[config.mk]
export PLATFORM = ihp-sg13g2
export DESIGN_NAME = countdown_timer
export DESIGN_NICKNAME = d
export VERILOG_FILES = /design/src/rtl/timer_pkg.sv /design/src/rtl/tick_prescaler.sv /design/src/rtl/countdown_timer.sv
export SDC_FILE = /design/constraint.sdc
export NUM_CORES = 1
export LEC_CHECK = 0
export BUFFER_PORTS_ARGS = -buffer_cell sg13g2_buf_2
export CAP_MARGIN = 0
export CORE_MARGIN = 20
export CORE_UTILIZATION = 60
export CTS_BUF_LIST = sg13g2_buf_8
export CTS_CLUSTER_DIAMETER = 120
export CTS_CLUSTER_SIZE = 4
export DETAILED_ROUTE_END_ITERATION = 8
export GPL_ROUTABILITY_DRIVEN = 0
export PLACE_DENSITY_LB_ADDON = 0.1
export SYNTH_ARGS = -nofsm -noshare
export SYNTH_HDL_FRONTEND = slang
export SYNTH_SLANG_ARGS = --single-unit
[constraint.sdc]
create_clock -name Clk -period 4 [get_ports Clk]
set_input_delay 0.4 -clock Clk [delete_from_list [all_inputs] [get_ports Clk]]
set_output_delay 0.4 -clock Clk [all_outputs]
set_load 0.05 [all_outputs]
[src/rtl/timer_pkg.sv]
// Shared widths, state encoding and arithmetic helpers for countdown_timer.
// Consumers import with: import timer_pkg::*;
package timer_pkg;

    localparam int TIME_W = 12;
    localparam int STEP_W = 4;

    typedef enum logic [1:0] {
        IDLE,
        ARMED,
        RUN,
        EXPIRE
    } state_t;

    // Floor at zero rather than wrapping when the step exceeds the time left
    function automatic logic [TIME_W-1:0] sat_sub(
        input logic [TIME_W-1:0] t,
        input logic [STEP_W-1:0] s
    );
        logic [TIME_W-1:0] sx;
        sx = {{(TIME_W-STEP_W){1'b0}}, s};
        return (t > sx) ? (t - sx) : '0;
    endfunction

endpackage

[src/rtl/tick_prescaler.sv]
// Divides Clk down to a one-cycle Tick every TICK_DIV enabled cycles.
// The partial count is held while En is low; Clr restarts the period.
module tick_prescaler #(
    parameter int TICK_DIV = 50_000_000
) (
    input  logic Clk,
    input  logic ResetN,
    input  logic En,
    input  logic Clr,
    output logic Tick
);

    localparam int CW = $clog2(TICK_DIV);
    localparam logic [CW-1:0] LAST = CW'(TICK_DIV - 1);

    logic [CW-1:0] cnt;

    assign Tick = En && !Clr && (cnt == LAST);

    always_ff @(posedge Clk or negedge ResetN) begin
        if (!ResetN) begin
            cnt <= '0;
        end else if (Clr || Tick) begin
            cnt <= '0;
        end else if (En) begin
            cnt <= cnt + CW'(1);
        end
    end

endmodule

[src/rtl/countdown_timer.sv]
// Loadable seconds countdown with saturating per-tick step and Done pulse.
// Optional buzzer after expiry: define TIMER_BEEP_EN.
module countdown_timer
    import timer_pkg::*;
#(
    parameter int TICK_DIV     = 50_000_000,
    parameter int BEEP_SECONDS = 3
) (
    input  logic              Clk,
    input  logic              ResetN,
    input  logic              LoadEn,
    input  logic [TIME_W-1:0] LoadTime,
    input  logic              Cancel,
    input  logic              CounterEnable,
    input  logic [STEP_W-1:0] CounterInput,
    output logic [TIME_W-1:0] PresentTime,
    output logic              Done,
    output logic              Beep
);

    if (TICK_DIV < 2 || BEEP_SECONDS < 1) begin : g_bad_param
        $error("countdown_timer: TICK_DIV must be >= 2, BEEP_SECONDS >= 1");
    end

    state_t            state;
    logic              live;
    logic              pre_clr;
    logic              run_en;
    logic              pre_en;
    logic              tick;
    logic              expire_now;
    logic [TIME_W-1:0] next_time;

    assign live       = (PresentTime != '0);
    assign pre_clr    = Cancel || LoadEn;
    assign run_en     = live && CounterEnable && !pre_clr;
    assign next_time  = sat_sub(PresentTime, CounterInput);
    assign expire_now = run_en && tick && (next_time == '0);

    tick_prescaler #(
        .TICK_DIV (TICK_DIV)
    ) u_pre (
        .Clk    (Clk),
        .ResetN (ResetN),
        .En     (pre_en),
        .Clr    (pre_clr),
        .Tick   (tick)
    );

    always_ff @(posedge Clk or negedge ResetN) begin
        if (!ResetN) begin
            state       <= IDLE;
            PresentTime <= '0;
            Done        <= 1'b0;
        end else begin
            Done <= 1'b0;
            if (Cancel) begin
                state       <= IDLE;
                PresentTime <= '0;
            end else if (LoadEn) begin
                PresentTime <= LoadTime;
                state       <= (LoadTime == '0) ? IDLE : ARMED;
            end else begin
                unique case (state)
                    IDLE: begin
                        state <= IDLE;
                    end
                    EXPIRE: begin
                        state <= IDLE;
                    end
                    ARMED, RUN: begin
                        if (expire_now) begin
                            PresentTime <= '0;
                            Done        <= 1'b1;
                            state       <= EXPIRE;
                        end else if (run_en && tick) begin
                            PresentTime <= next_time;
                            state       <= RUN;
                        end else begin
                            state <= CounterEnable ? RUN : ARMED;
                        end
                    end
                    default: begin
                        state <= IDLE;
                    end
                endcase
            end
        end
    end

`ifdef TIMER_BEEP_EN
    localparam int BW = $clog2(BEEP_SECONDS + 1);

    logic [BW-1:0] beep_left;

    // Prescaler keeps running through the beep so it is timed in seconds
    assign pre_en = run_en || (Beep && !pre_clr);

    always_ff @(posedge Clk or negedge ResetN) begin
        if (!ResetN) begin
            Beep      <= 1'b0;
            beep_left <= '0;
        end else if (pre_clr) begin
            Beep      <= 1'b0;
            beep_left <= '0;
        end else if (expire_now) begin
            Beep      <= 1'b1;
            beep_left <= BW'(BEEP_SECONDS);
        end else if (Beep && tick) begin
            if (beep_left == BW'(1)) begin
                Beep <= 1'b0;
            end
            beep_left <= beep_left - BW'(1);
        end
    end
`else
    assign pre_en = run_en;
    assign Beep   = 1'b0;
`endif

endmodule
== After elaboration in Yosys (flattened, before gate mapping) ==
Cells that the tools add are included.
Word-level totals
  memories kept: 0
  word-level logic and storage cells: 49
  memory bits (writable): 0
  bits in latches: 0
  input bits: 21
  bits in registers: 41
  output and inout port bits: 14
  ROM bits: 0
Cells by class
  $lt $le $gt $ge: 1
  shift-type cells: 0
  add/subtract/negate cells: 2
  reduce and logical (&&, ||, !) cells: 19
  multiply operators: 0
  equal/unequal tests: 4
  bitwise logic cells: 0
  divide/modulo/power cells: 0
  mux-type cells: 19
Operator list (number)
  $mux W12: 6
  $mux W26: 2
  $add A26 B1 Y26 const B: 1
  $eq A26 B26 Y1 const B: 1
  $logic_not A12 Y1: 2
  $gt A12 B4 Y1: 1
  $reduce_bool A12 Y1: 1
  $sub A12 B4 Y12: 1
  $mux W2: 5
  $logic_and A1 B1 Y1: 6
  $mux W1: 5
  $eq A2 B2 Y1 const B: 2
  $pmux W2 S2: 1
  $reduce_bool A4 Y1: 1
  $reduce_or A2 Y1: 2
  $reduce_bool A3 Y1: 1
  $eq A2 B1 Y1 const B: 1
  $logic_not A2 Y1: 1
  $logic_or A1 B1 Y1: 2
  $reduce_and A2 Y1: 1
  $reduce_bool A2 Y1: 1
  $logic_not A1 Y1: 1

== Depth between registers and ports, before layout ==
Gate-level depths: netlist of run 1.
  word-level depth: 11
  mapped depth: 9

== Modules after synthesis ==
A second synthesis of run 1 with hierarchy kept.
Second synthesis, totals
  cell total of the unflattened synthesis: 290
  area total of the unflattened synthesis: 4537.4 um^2
Modules (own cells, without submodules)
  tick_prescaler: times used 1, seq. area each 1273.7 um^2, area an instance 2402.3 um^2, cells each 131
  countdown_timer: times used 1, seq. area each 734.8 um^2, area an instance 2135.2 um^2, cells each 159

== Least setup slack after synthesis of run 1 ==
Ideal clock, no wire load.
  kind: register to register
  start: register PresentTime[4]
  end: register state[0]
  clock period less this slack: 1503 ps
  path slack: 2497 ps
  stages on the path, launching flop included: 9
  path buffers: 1
  arrival: 1380 ps
  library setup time: 123 ps
  path through: dfrbpq_1 -> nor3_1 -> nand3_1 -> nor4_1 -> or3_1 -> buf_1 -> nand3_1 -> a21o_1 -> a21oi_1
On the way
  cells in the longest elaborated chain, start to end: 11
Ends and longest elaborated chain
  start, declared: line countdown_timer.sv:16  | output logic [TIME_W-1:0] PresentTime,
  start signal, assigned: line countdown_timer.sv:61  | PresentTime <= LoadTime;
  start signal, assigned: line countdown_timer.sv:77  | PresentTime <= next_time;
  branches (longest 7 deep; another with $sub A12 B4 Y12)
  $mux W2 (*): line countdown_timer.sv:72  | if (expire_now) begin
  $pmux W2 S2 (*): line countdown_timer.sv:64  | unique case (state)
  $mux W2 (*): line countdown_timer.sv:60  | end else if (LoadEn) begin
  $mux W2 (*): line countdown_timer.sv:57  | if (Cancel) begin
  end signal, assigned: line countdown_timer.sv:62  | state <= (LoadTime == '0) ? IDLE : ARMED;
  end signal, assigned: line countdown_timer.sv:80  | state <= CounterEnable ? RUN : ARMED;
  end, declared: line countdown_timer.sv:25  | state_t state;
Every way passes the cells marked *.
A chain may end at the register's enable or synchronous reset.

== Worst setup path after layout of run 1 ==
  start: register u_pre.cnt[7]
  end: register PresentTime[9]
On the way
  cells in the longest elaborated chain, start to end: 8
Ends and longest elaborated chain
  start, declared: line tick_prescaler.sv:16  | logic [CW-1:0] cnt;
  start signal, assigned: line tick_prescaler.sv:26  | cnt <= cnt + CW'(1);
  $eq A26 B26 Y1 (*): line tick_prescaler.sv:18  | assign Tick = En && !Clr && (cnt == LAST);
  $logic_and A1 B1 Y1 (*): line tick_prescaler.sv:18
  $logic_and A1 B1 Y1 (*): line countdown_timer.sv:38, countdown_timer.sv:76
  $logic_and A1 B1 Y1: line countdown_timer.sv:38  | assign expire_now = run_en && tick && (next_time == '0);
  $mux W12: line countdown_timer.sv:72
  $mux W12: line countdown_timer.sv:64
  $mux W12: line countdown_timer.sv:60
  $mux W12: line countdown_timer.sv:57
Every way passes the cells marked *; elsewhere a longest branch is shown, timed or not. The select of a mux whose other input is x is not followed.

==> metrics.cfg, run 1 <==
[worst_setup_path]
rr_startpoint=u_pre.cnt[7]
r2r_end=PresentTime[9]
cp_max_fo=8
crit_path_start=u_pre.cnt[7]
required_ps=4040
worstSetupPathType=flip-flop to flip-flop
critPathLaunchType=flip-flop
r2r_setup_slack_ps=2140
crit_path_end_kind=flip-flop
reg2reg_depth=8
critPathArrivalTime_ps=1900
critPathCapture=PresentTime[9]

[timing]
max_clock_freq_mhz=539.0
worst_pin_slew_ps=421.1
fin_crit_ps=1855
rsz0062_at_grt=false
maxSlewHeadroom=0.8320
clock_skew_ps=4.042
tns_ps=0
finalCritPeriodShare=0.4638
setup_viol=0
finalHoldViolCount=0
drv_fanout=0
drv_slew=0
hold_ws_ps=323.0

[outcome]
status=finished, final reports clean

[logic_synthesis]
synth.area.top_cells=dfrbpq_1 46%, nor2_1 7.4%, xor2_1 5.3%, nand2_1 4.0%, xnor2_1 3.6%
syn_area_sq_um=4404
synth_top_area_frac=0.4561
seq_area_frac_synth=0.4561
synthMostInstantiatedCell=nor2_1
yosys.area.top_type=dfrbpq_1
syn-num-nets=312
synth_warnings=1
yosysUniqueCellTypes=30
syn_inst=291
synthTopCellsByCount=45 x nor2_1, 41 x dfrbpq_1, 24 x nand2_1, 16 x xor2_1
ys_seq_elements=41
avgSynthCellArea_sq_um=15.13
ys.flop_type=dfrbpq_1

[clocking]
cts_tree=built
cts_max_level=3
cts_setup_buffers=0
clk_latency_ps=170
clk_pin_slew_ps=30
ctsResizeCount=0
cts.sinks=41
clk_path_buf_depth=2
cts_root_buf=buf_8
cts_buffers=9
cts_hold_buffers=0

[finish]
design_area_sq_um=4982
instances_no_fill=345
nFillCells=318
areaGrowthSynthToFinish_pct=13.14
antenna_cells=0
fin_nets=361
drive_gt1_frac=0.1304

[floorplan]
initial_core_util=0.6493
ios=35
die-width_um=125.7
fp.dieArea_sq_um=15790
rows=21
taps=0
die_y_um=125.7
core_area_sq_um=6782

[routing]
wl_metal2_um=4397
wl_metal4_um=138
dr_wl_metal3_um=3290
drc=0
drt_iter0_markers=102
vias=2160
ant_nets=0
avgViaCountPerCell=6.261
wl_per_cell_um=22.68
wl_um=7825
dr.pass1.iters=4

[global_route]
grt_usage=0.07178
grt_pass1_wl_um=12900
antenna_found_initial=0
grt_pass1_vias=2181
overflow=0
grt_max_degree=9

[flow_run]
cap_violations=0

[power]
worst_ir_drop_vdd_uv=2805
p_per_area_nw_per_um2=189.6
leakage_nw=137.2
p_total_uw=944.8

[placement]
placement.io_buffers=33
place_area_sq_um=4732
dp.cells=329
hpwlAfterDp_um=6116

[worst_hold_path]
hp-class=flip-flop to flip-flop

==> worst min path at each step <==
stage               depth (start not counted)           start  slack, ps        endpoint
finish                                      2    u_pre.cnt[6]        320    u_pre.cnt[6]
global route                                2    u_pre.cnt[6]        340    u_pre.cnt[6]
CTS                                         2    u_pre.cnt[6]        330    u_pre.cnt[6]
detailed placement                          2    u_pre.cnt[6]        320    u_pre.cnt[6]
global placement                            2  PresentTime[9]        310  PresentTime[9]
floorplan                                   2    u_pre.cnt[6]        300    u_pre.cnt[6]
==> layout by cell type (no fill, tap or decap), types with 10 or more instances in the layout <==
cell type and instances:
nor4_1 10, nor3_1 15, nand3_1 14, xor2_1 16
a21oi_1 13, inv_1 15, nand4_1 13, buf_2 33
buf_1 14, nor2_1 45, o21ai_1 15, xnor2_1 11
nand2_1 24, dfrbpq_1 41
==> critical path, stage by stage (launching register included) <==
cell and delay [ps]:
dfrbpq_1 220, nor4_1 240, nand4_1 180, nor4_2 280, nand3_1 310, nor2_2 110
buf_1 200, a21oi_2 90, o21ai_1 90
==> stage by stage <==
step                setup slack, ps    util
floorplan                      2497       -
global placement               2219  0.6977
detailed placement             2187  0.6977
CTS                            2172  0.7346
global route                   1991  0.7346
finish                         2145  0.7346
==> power by group <==
part	switching [mW]	total, mW	internal [mW]
combinational	0.0592	0.0908	0.0316
clock	0.112	0.282	0.170
sequential	0.00654	0.572	0.565
total	0.177	0.945	0.767
==> flip-flops by register name, summed over array words and instances (netlist names) <==
register and count:
state 2, Done 1, u_pre.cnt 26, PresentTime 12
==> final cells by class <==
cell class,instances,area [sq um],share of cell area
Clock inverter,7,38.10,0.007647
Clock buffer,9,212.3,0.04261
Sequential cell,41,2009,0.4031
Multi-Input combinational cell,232,2272,0.4559
Timing Repair Buffer,47,401.0,0.08048
Tie cell,1,7.258,0.001457
Inverter,8,43.55,0.008740
==> per-layer routing <==
layer	part of all wire	vias up	GRT usage
Metal4	0.018	0	0.0002986
Metal5	0	-	0
Metal2	0.56	973	0.1917
Metal3	0.42	36	0.1060
Metal1	-	1151	-
==> logic make-up after synthesis <==
logic type / Yosys count / synth area share
DFF: 41 / 0.4561
and+or+nand+nor: 165 / 0.3350
buffers and inverters: 17 / 0.02637
xor gates and xnor gates: 27 / 0.08900
other: 1 / 0.001648
AOI/OAI and AO/OA: 40 / 0.09184
(Power assumes the default switching activity.)
==> inputs of run 2 (changes only) <==
- ABC_AREA: unset -> 1
- CORE_UTILIZATION: 60 -> 59
- clock period: 4 -> 1.9 ns (I/O delays scaled with it)
==> run 2 against run 1 <==
Compared with the run above:
- sequential power is 120% higher
- combinational power increased to 2.9 times the previous value
- clock skew down 1.8 ps
- critical path depth is 3 higher
- final cell count rose by 14%
- via count increased by 5.9%
- power up 120%
- area after synthesis grew 2.6%
- die area is 2.9% higher
- first-iteration DRC count up 47%
- register-to-register slack worse by 1800 ps
==> metrics.cfg, run 2 <==
[timing]
finalHoldViolCount=0  ; unchanged
hold_ws_ps=170.2  ; was 323.0 ps
max_clock_freq_mhz=627.1  ; was 539.0 MHz
setup_ws_ps=305.3  ; was 2145 ps
setup_viol=0  ; unchanged
tns_ps=0  ; unchanged
rsz0062_at_grt=false  ; unchanged
clock_skew_ps=2.250  ; was 4.042 ps
maxSlewHeadroom=0.8973  ; was 0.8320
drv_slew=0  ; unchanged
worst_pin_slew_ps=257.6  ; was 421.1 ps
finalCritPeriodShare=0.8393  ; was 0.4638
fin_crit_ps=1595  ; was 1855 ps
drv_fanout=0  ; unchanged

[clocking]
cts_setup_buffers=0  ; unchanged
ctsResizeCount=0  ; unchanged
cts_hold_buffers=0  ; unchanged
cts_buffers=9  ; unchanged
cts_root_buf=buf_8  ; unchanged
cts_tree=built  ; unchanged
cts.sinks=41  ; unchanged
clk_path_buf_depth=2  ; unchanged
clk_latency_ps=170  ; about the same
clk_pin_slew_ps=30  ; about the same
cts_max_level=3  ; unchanged

[routing]
ant_nets=0  ; unchanged
wl_um=8187  ; was 7825 um
wl_per_cell_um=20.89  ; was 22.68 um
vias=2287  ; was 2160
dr_wl_metal3_um=3591  ; was 3290 um
wl_metal2_um=4356  ; was 4397 um
drc=0  ; unchanged
avgViaCountPerCell=5.834  ; was 6.261
dr.pass1.iters=4  ; unchanged
wl_metal4_um=239  ; was 138 um
drt_iter0_markers=150  ; was 102

[logic_synthesis]
syn_area_sq_um=4518  ; was 4404 sq um
syn-num-nets=355  ; was 312
ys.flop_type=dfrbpq_1  ; unchanged
syn_inst=334  ; was 291
synthMostInstantiatedCell=nand2_1  ; was nor2_1
synth_top_area_frac=0.4446  ; was 0.4561
synth.area.top_cells=dfrbpq_1 44%, nand2_1 12%, inv_1 5.1%, nand3_1 4.8%, nor2_1 4.2%  ; was dfrbpq_1 46%, nor2_1 7.4%, xor2_1 5.3%, nand2_1 4.0%, xnor2_1 3.6%
yosysUniqueCellTypes=29  ; was 30
yosys.area.top_type=dfrbpq_1  ; unchanged
ys_seq_elements=41  ; unchanged
avgSynthCellArea_sq_um=13.53  ; was 15.13 sq um
synthTopCellsByCount=72 x nand2_1, 42 x inv_1, 41 x dfrbpq_1, 26 x nor2_1, 24 x nand3_1  ; was 45 x nor2_1, 41 x dfrbpq_1, 24 x nand2_1, 16 x xor2_1
synth_warnings=1  ; unchanged
seq_area_frac_synth=0.4446  ; was 0.4561

[floorplan]
rows=22  ; was 21
fp.dieArea_sq_um=16260  ; was 15790 sq um
ios=35  ; unchanged
core_area_sq_um=7225  ; was 6782 sq um
die_y_um=127.5  ; was 125.7 um
taps=0  ; unchanged
initial_core_util=0.6253  ; was 0.6493
die-width_um=127.5  ; was 125.7 um

[finish]
final_cell_mix=72 x nand2_1, 49 x inv_1, 41 x dfrbpq_1, 33 x buf_2, 26 x nor2_1  ; was 45 x nor2_1, 41 x dfrbpq_1, 33 x buf_2, 24 x nand2_1, 16 x xor2_1
largest_reg_flops=26  ; unchanged
fin_nets=408  ; was 361
drive_gt1_frac=0.1760  ; was 0.1304
final_common_cell=nand2_1  ; was nor2_1
top_regs=u_pre.cnt (26), PresentTime (12), state (2)  ; unchanged
top_register=u_pre.cnt  ; unchanged
utilization=0.7079  ; was 0.7346
areaGrowthSynthToFinish_pct=13.21  ; was 13.14%
antenna_cells=0  ; unchanged

[global_route]
grt_usage=0.07567  ; was 0.07178
grt_max_degree=9  ; unchanged
grt.busiest_layer=Metal2  ; unchanged
grt_pass1_wl_um=13720  ; was 12900 um
grt_use_metal3=0.1162  ; was 0.1060
metal2_usage=0.1966  ; was 0.1917
antenna_found_initial=0  ; unchanged
overflow=0  ; unchanged
grt_pass1_vias=2384  ; was 2181
metal4_usage=0  ; was 0.0002986

[worst_setup_path]
required_ps=1940  ; was 4040 ps
reg2reg_depth=11  ; was 8
crit_family=simple AND/OR/NAND/NOR gates  ; unchanged
slowest_stage=dfrbpq_1  ; was nand3_1
cpPeakStageDelay_ps=230  ; was 310 ps
critPathArrivalTime_ps=1640  ; was 1900 ps
crit_cells=11  ; was 8
critPathLaunchType=flip-flop  ; unchanged
critPathMostFrequentCell=nor2_2
path_cells=nor2_2, inv_1, nor4_2, a21oi_2, nor2_2, inv_2, nand3_1, nor2_2, inv_1, nand2_1, a21oi_1  ; was nor4_1, nand4_1, nor4_2, nand3_1, nor2_2, buf_1, a21oi_2, o21ai_1
cp_max_fo=8  ; unchanged
worstSetupPathType=flip-flop to flip-flop  ; unchanged
crit_path_end_kind=flip-flop  ; unchanged
crit_buf_inv=3  ; was 1

[power]
p_total_mw=2.088  ; was 944.8 uW
worst_ir_drop_vdd_uv=3598  ; was 2805 uV
leakage_nw=154.3  ; was 137.2 nW
p_per_area_nw_per_um2=408.3  ; was 189.6 nW/um^2

[worst_hold_path]
min_path_cells=2  ; unchanged
hp-class=input port to flip-flop  ; was flip-flop to flip-flop

[placement]
hpwlAfterDp_um=6583  ; was 6116 um
pre_cts_ws_ps=294.6  ; was 2187 ps
placement.io_buffers=33  ; unchanged

[outcome]
status=finished, final reports clean  ; unchanged

[flow_run]
cap_violations=0  ; unchanged

[run 2: worst paths after layout]
kind                       slack [ps]       endpoint      startpoint
min                               170       state[0]          Cancel
max in group asynchronous        1110   u_pre.cnt[8]          ResetN
min in group asynchronous         260       state[0]          ResetN
max                               310  u_pre.cnt[23]  PresentTime[6]
max reg2reg                       310  u_pre.cnt[23]  PresentTime[6]
min reg2reg                       300  u_pre.cnt[19]   u_pre.cnt[19]
[run 2: per-layer routing]
metal,vias to the layer above,part of all wire
Metal5,-,0
Metal4,0,0.029
Metal3,48,0.44
Metal2,1003,0.53
Metal1,1236,-
[run 2: kinds of logic after synthesis]
family,count (synthesis),share of synthesized area
compound gates,34,0.07307
xor+xnor,8,0.02570
buf+inv,55,0.07550
flops,41,0.4446
other cells,1,0.001606
simple gates,195,0.3795
[run 2: worst reg2reg max path, stage delays in order (launching register included)]
cell and delay (ps):
dfrbpq_1 230, nor2_2 110, inv_1 70, nor4_2 180, a21oi_2 160, nor2_2 210, inv_2 130, nand3_1 120
nor2_2 70, inv_1 60, nand2_1 60, a21oi_1 70
[run 2: cell type report]
cell class	count	area, sq um
Clock buffer	9	212.3
Clock inverter	7	38.10
Fill cell	358	2110
Inverter	47	264.9
Multi-Input combinational cell	237	2161
Sequential cell	41	2009
Tie cell	1	7.258
Timing Repair Buffer	50	422.8
[run 2: metrics by stage]
stage / cell area (sq um) / instances
2_1_floorplan: 4518 / 334
3_3_place_gp: 4864 / 376
3_5_place_dp: 4864 / 376
4_1_cts: 5115 / 392
5_1_grt: 5115 / 392
6_report: 5115 / 392
[run 2: power by group]
group	switching [mW]	internal, mW
combinational	0.169	0.0911
sequential	0.0254	1.22
clock	0.228	0.359
==> inputs of run 3 (changes only) <==
- CORE_UTILIZATION: 59 -> 54
- clock period: 1.9 -> 1.3 ns (I/O delays scaled with it)
==> run 3 against run 2 <==
Compared with the run above:
- the run now ends with setup timing unresolved
- critical path type unchanged
- highest routed layer unchanged
- critical endpoint is now u_pre.cnt[18]
- hold slack lost 66 ps
- register-to-register slack lost 450 ps
- die area grew 6.3%
==> metrics.cfg, run 3 (synthesized netlist as in run 2, its figures left out) <==
[routing]
drt_iter0_markers=211  ; was 150
avgViaCountPerCell=5.868  ; was 5.834
vias=2676  ; was 2287
wl_um=9872  ; was 8187 um
wl_metal4_um=740  ; was 239 um
wl_per_cell_um=21.65  ; was 20.89 um
dr_wl_metal3_um=4046  ; was 3591 um
wl_metal2_um=5085  ; was 4356 um
drc=0  ; unchanged
ant_nets=0  ; unchanged
dr.pass1.iters=4  ; unchanged

[worst_setup_path]
critPathArrivalTime_ps=1500  ; was 1640 ps
critPathLaunchType=flip-flop  ; unchanged
crit_path_end_kind=flip-flop  ; unchanged
path_cells=inv_2, nor3_2, nand3_1, nor3_2, nand4_1, buf_1, nor3_2, buf_1, nand4_1, nor2b_1  ; was nor2_2, inv_1, nor4_2, a21oi_2, nor2_2, inv_2, nand3_1, nor2_2, inv_1, nand2_1, a21oi_1
required_ps=1360  ; was 1940 ps
cpPeakStageDelay_ps=190  ; was 230 ps
cp_max_fo=3  ; was 8
worstSetupPathType=flip-flop to flip-flop  ; unchanged
crit_buf_inv=3  ; unchanged
slowest_stage=dfrbpq_1  ; unchanged
critPathMostFrequentCell=nor3_2  ; was nor2_2
crit_family=simple AND/OR/NAND/NOR gates  ; unchanged

[timing]
maxSlewHeadroom=0.9048  ; was 0.8973
drv_fanout=0  ; unchanged
worst_pin_slew_ps=238.7  ; was 257.6 ps
setup_viol=25  ; was 0
hold_ws_ps=104.3  ; was 170.2 ps
clock_skew_ps=1.380  ; was 2.250 ps
max_clock_freq_mhz=693.9  ; was 627.1 MHz
drv_slew=0  ; unchanged
finalCritPeriodShare=1.109  ; was 0.8393
finalHoldViolCount=0  ; unchanged
setup_ws_ps=-141.1  ; was 305.3 ps
fin_crit_ps=1441  ; was 1595 ps
rsz0062_at_grt=true  ; was false

[placement]
hpwlAfterDp_um=7143  ; was 6583 um
placement.io_buffers=33  ; unchanged
pre_cts_ws_ps=-77.78  ; was 294.6 ps

[finish]
drive_gt1_frac=0.3355  ; was 0.1760
antenna_cells=0  ; unchanged
fin_nets=472  ; was 408
top_regs=u_pre.cnt (26), PresentTime (12), state (2)  ; unchanged
largest_reg_flops=26  ; unchanged
final_common_cell=buf_1  ; was nand2_1
final_cell_mix=63 x buf_1, 47 x nand2_1, 40 x inv_1, 40 x buf_2  ; was 72 x nand2_1, 49 x inv_1, 41 x dfrbpq_1, 33 x buf_2, 26 x nor2_1
areaGrowthSynthToFinish_pct=33.45  ; was 13.21%
top_register=u_pre.cnt  ; unchanged

[floorplan]
die_y_um=131.5  ; was 127.5 um
core_area_sq_um=7929  ; was 7225 sq um
die-width_um=131.5  ; was 127.5 um
fp.dieArea_sq_um=17280  ; was 16260 sq um
initial_core_util=0.5698  ; was 0.6253
taps=0  ; unchanged
rows=23  ; was 22
ios=35  ; unchanged

[outcome]
status=finished with violations  ; was finished, final reports clean
violations=setup timing

[worst_hold_path]
hp-class=input port to flip-flop  ; unchanged

[clocking]
clk_latency_ps=170  ; about the same
clk_pin_slew_ps=30  ; about the same
cts_buffers=9  ; unchanged
cts.sinks=41  ; unchanged
cts_root_buf=buf_8  ; unchanged
clk_path_buf_depth=2  ; unchanged
cts_tree=built  ; unchanged
cts_max_level=3  ; unchanged

[flow_run]
cap_violations=0  ; unchanged

[global_route]
antenna_found_initial=0  ; unchanged
grt_usage=0.07448  ; was 0.07567
overflow=0  ; unchanged
grt_pass1_vias=2503  ; was 2384
grt_pass1_wl_um=14810  ; was 13720 um
grt_max_degree=9  ; unchanged

[power]
leakage_nw=160.2  ; was 154.3 nW
worst_ir_drop_vdd_uv=4684  ; was 3598 uV
p_per_area_nw_per_um2=529.6  ; was 408.3 nW/um^2

-- run 3: changes by cell type in the layout (fill, tap and decap cells not counted), moves of 6 or more --
cell / delta
buf_8: +8
buf_2: +7
nor3_1: -7
dfrbpq_1: -12
nand2_1: -25
nand2_2: +25
inv_2: +7
dfrbpq_2: +12
nor2_2: +6
nor3_2: +7
nor2_1: -6
inv_1: -9
buf_1: +46
-- run 3: path summary, 6_finish.rpt --
path / slack, ps / depth (start not counted) / endpoint / startpoint
max in group asynchronous: 770 / 2 / u_pre.cnt[14] / ResetN
min reg2reg: 290 / 2 / u_pre.cnt[19] / u_pre.cnt[19]
max: -140 / 10 / u_pre.cnt[18] / u_pre.cnt[2]
max reg2reg: -140 / 10 / u_pre.cnt[18] / u_pre.cnt[2]
min in group asynchronous: 220 / 1 / u_pre.cnt[19] / ResetN
min: 100 / 2 / state[0] / Cancel
-- run 3: power breakdown --
| part | total (mW) | internal, mW | switching (mW) |
|---|---|---|---|
| clock | 0.860 | 0.524 | 0.335 |
| combinational | 0.523 | 0.209 | 0.314 |
| sequential | 1.81 | 1.79 | 0.0240 |
| total | 3.19 | 2.52 | 0.673 |
-- run 3: cell type report --
cell class / instances / area, sq um
multi-input combinational: 237 / 2370
inverter: 47 / 288.5
clock inverter: 7 / 38.10
timing repair buffer: 114 / 1083
fill: 353 / 1900
tie: 1 / 7.258
clock buffer: 9 / 212.3
sequential: 41 / 2030
-- run 3: timing repair --
action	4_1_cts	5_1_grt
resized for setup	15	68
setup buffers	4	22
endpoints found under the hold margin	0	0
setup endpoints to repair	17	40
hold buffers	0	0
pin swaps	2	19
-- run 3: layer usage --
| layer | global-route usage | share of wire |
|---|---|---|
| Metal3 | 0.1096 | 0.41 |
| Metal4 | 0.003255 | 0.075 |
| Metal2 | 0.1966 | 0.52 |
| Metal5 | 0 | 0 |
-- run 3: per-stage QoR --
step,cells,instance area [sq um],power (mW),utilization,TNS (ps)
2_1_floorplan,334,4534,2.091,-,-0.3033
3_3_place_gp,416,5196,2.247,0.6554,-37.16
3_5_place_dp,416,5196,2.261,0.6554,-355.8
4_1_cts,436,5548,3.136,0.6998,-88.03
5_1_grt,456,6029,3.299,0.7604,-6759
6_report,456,6029,3.193,0.7604,-2167
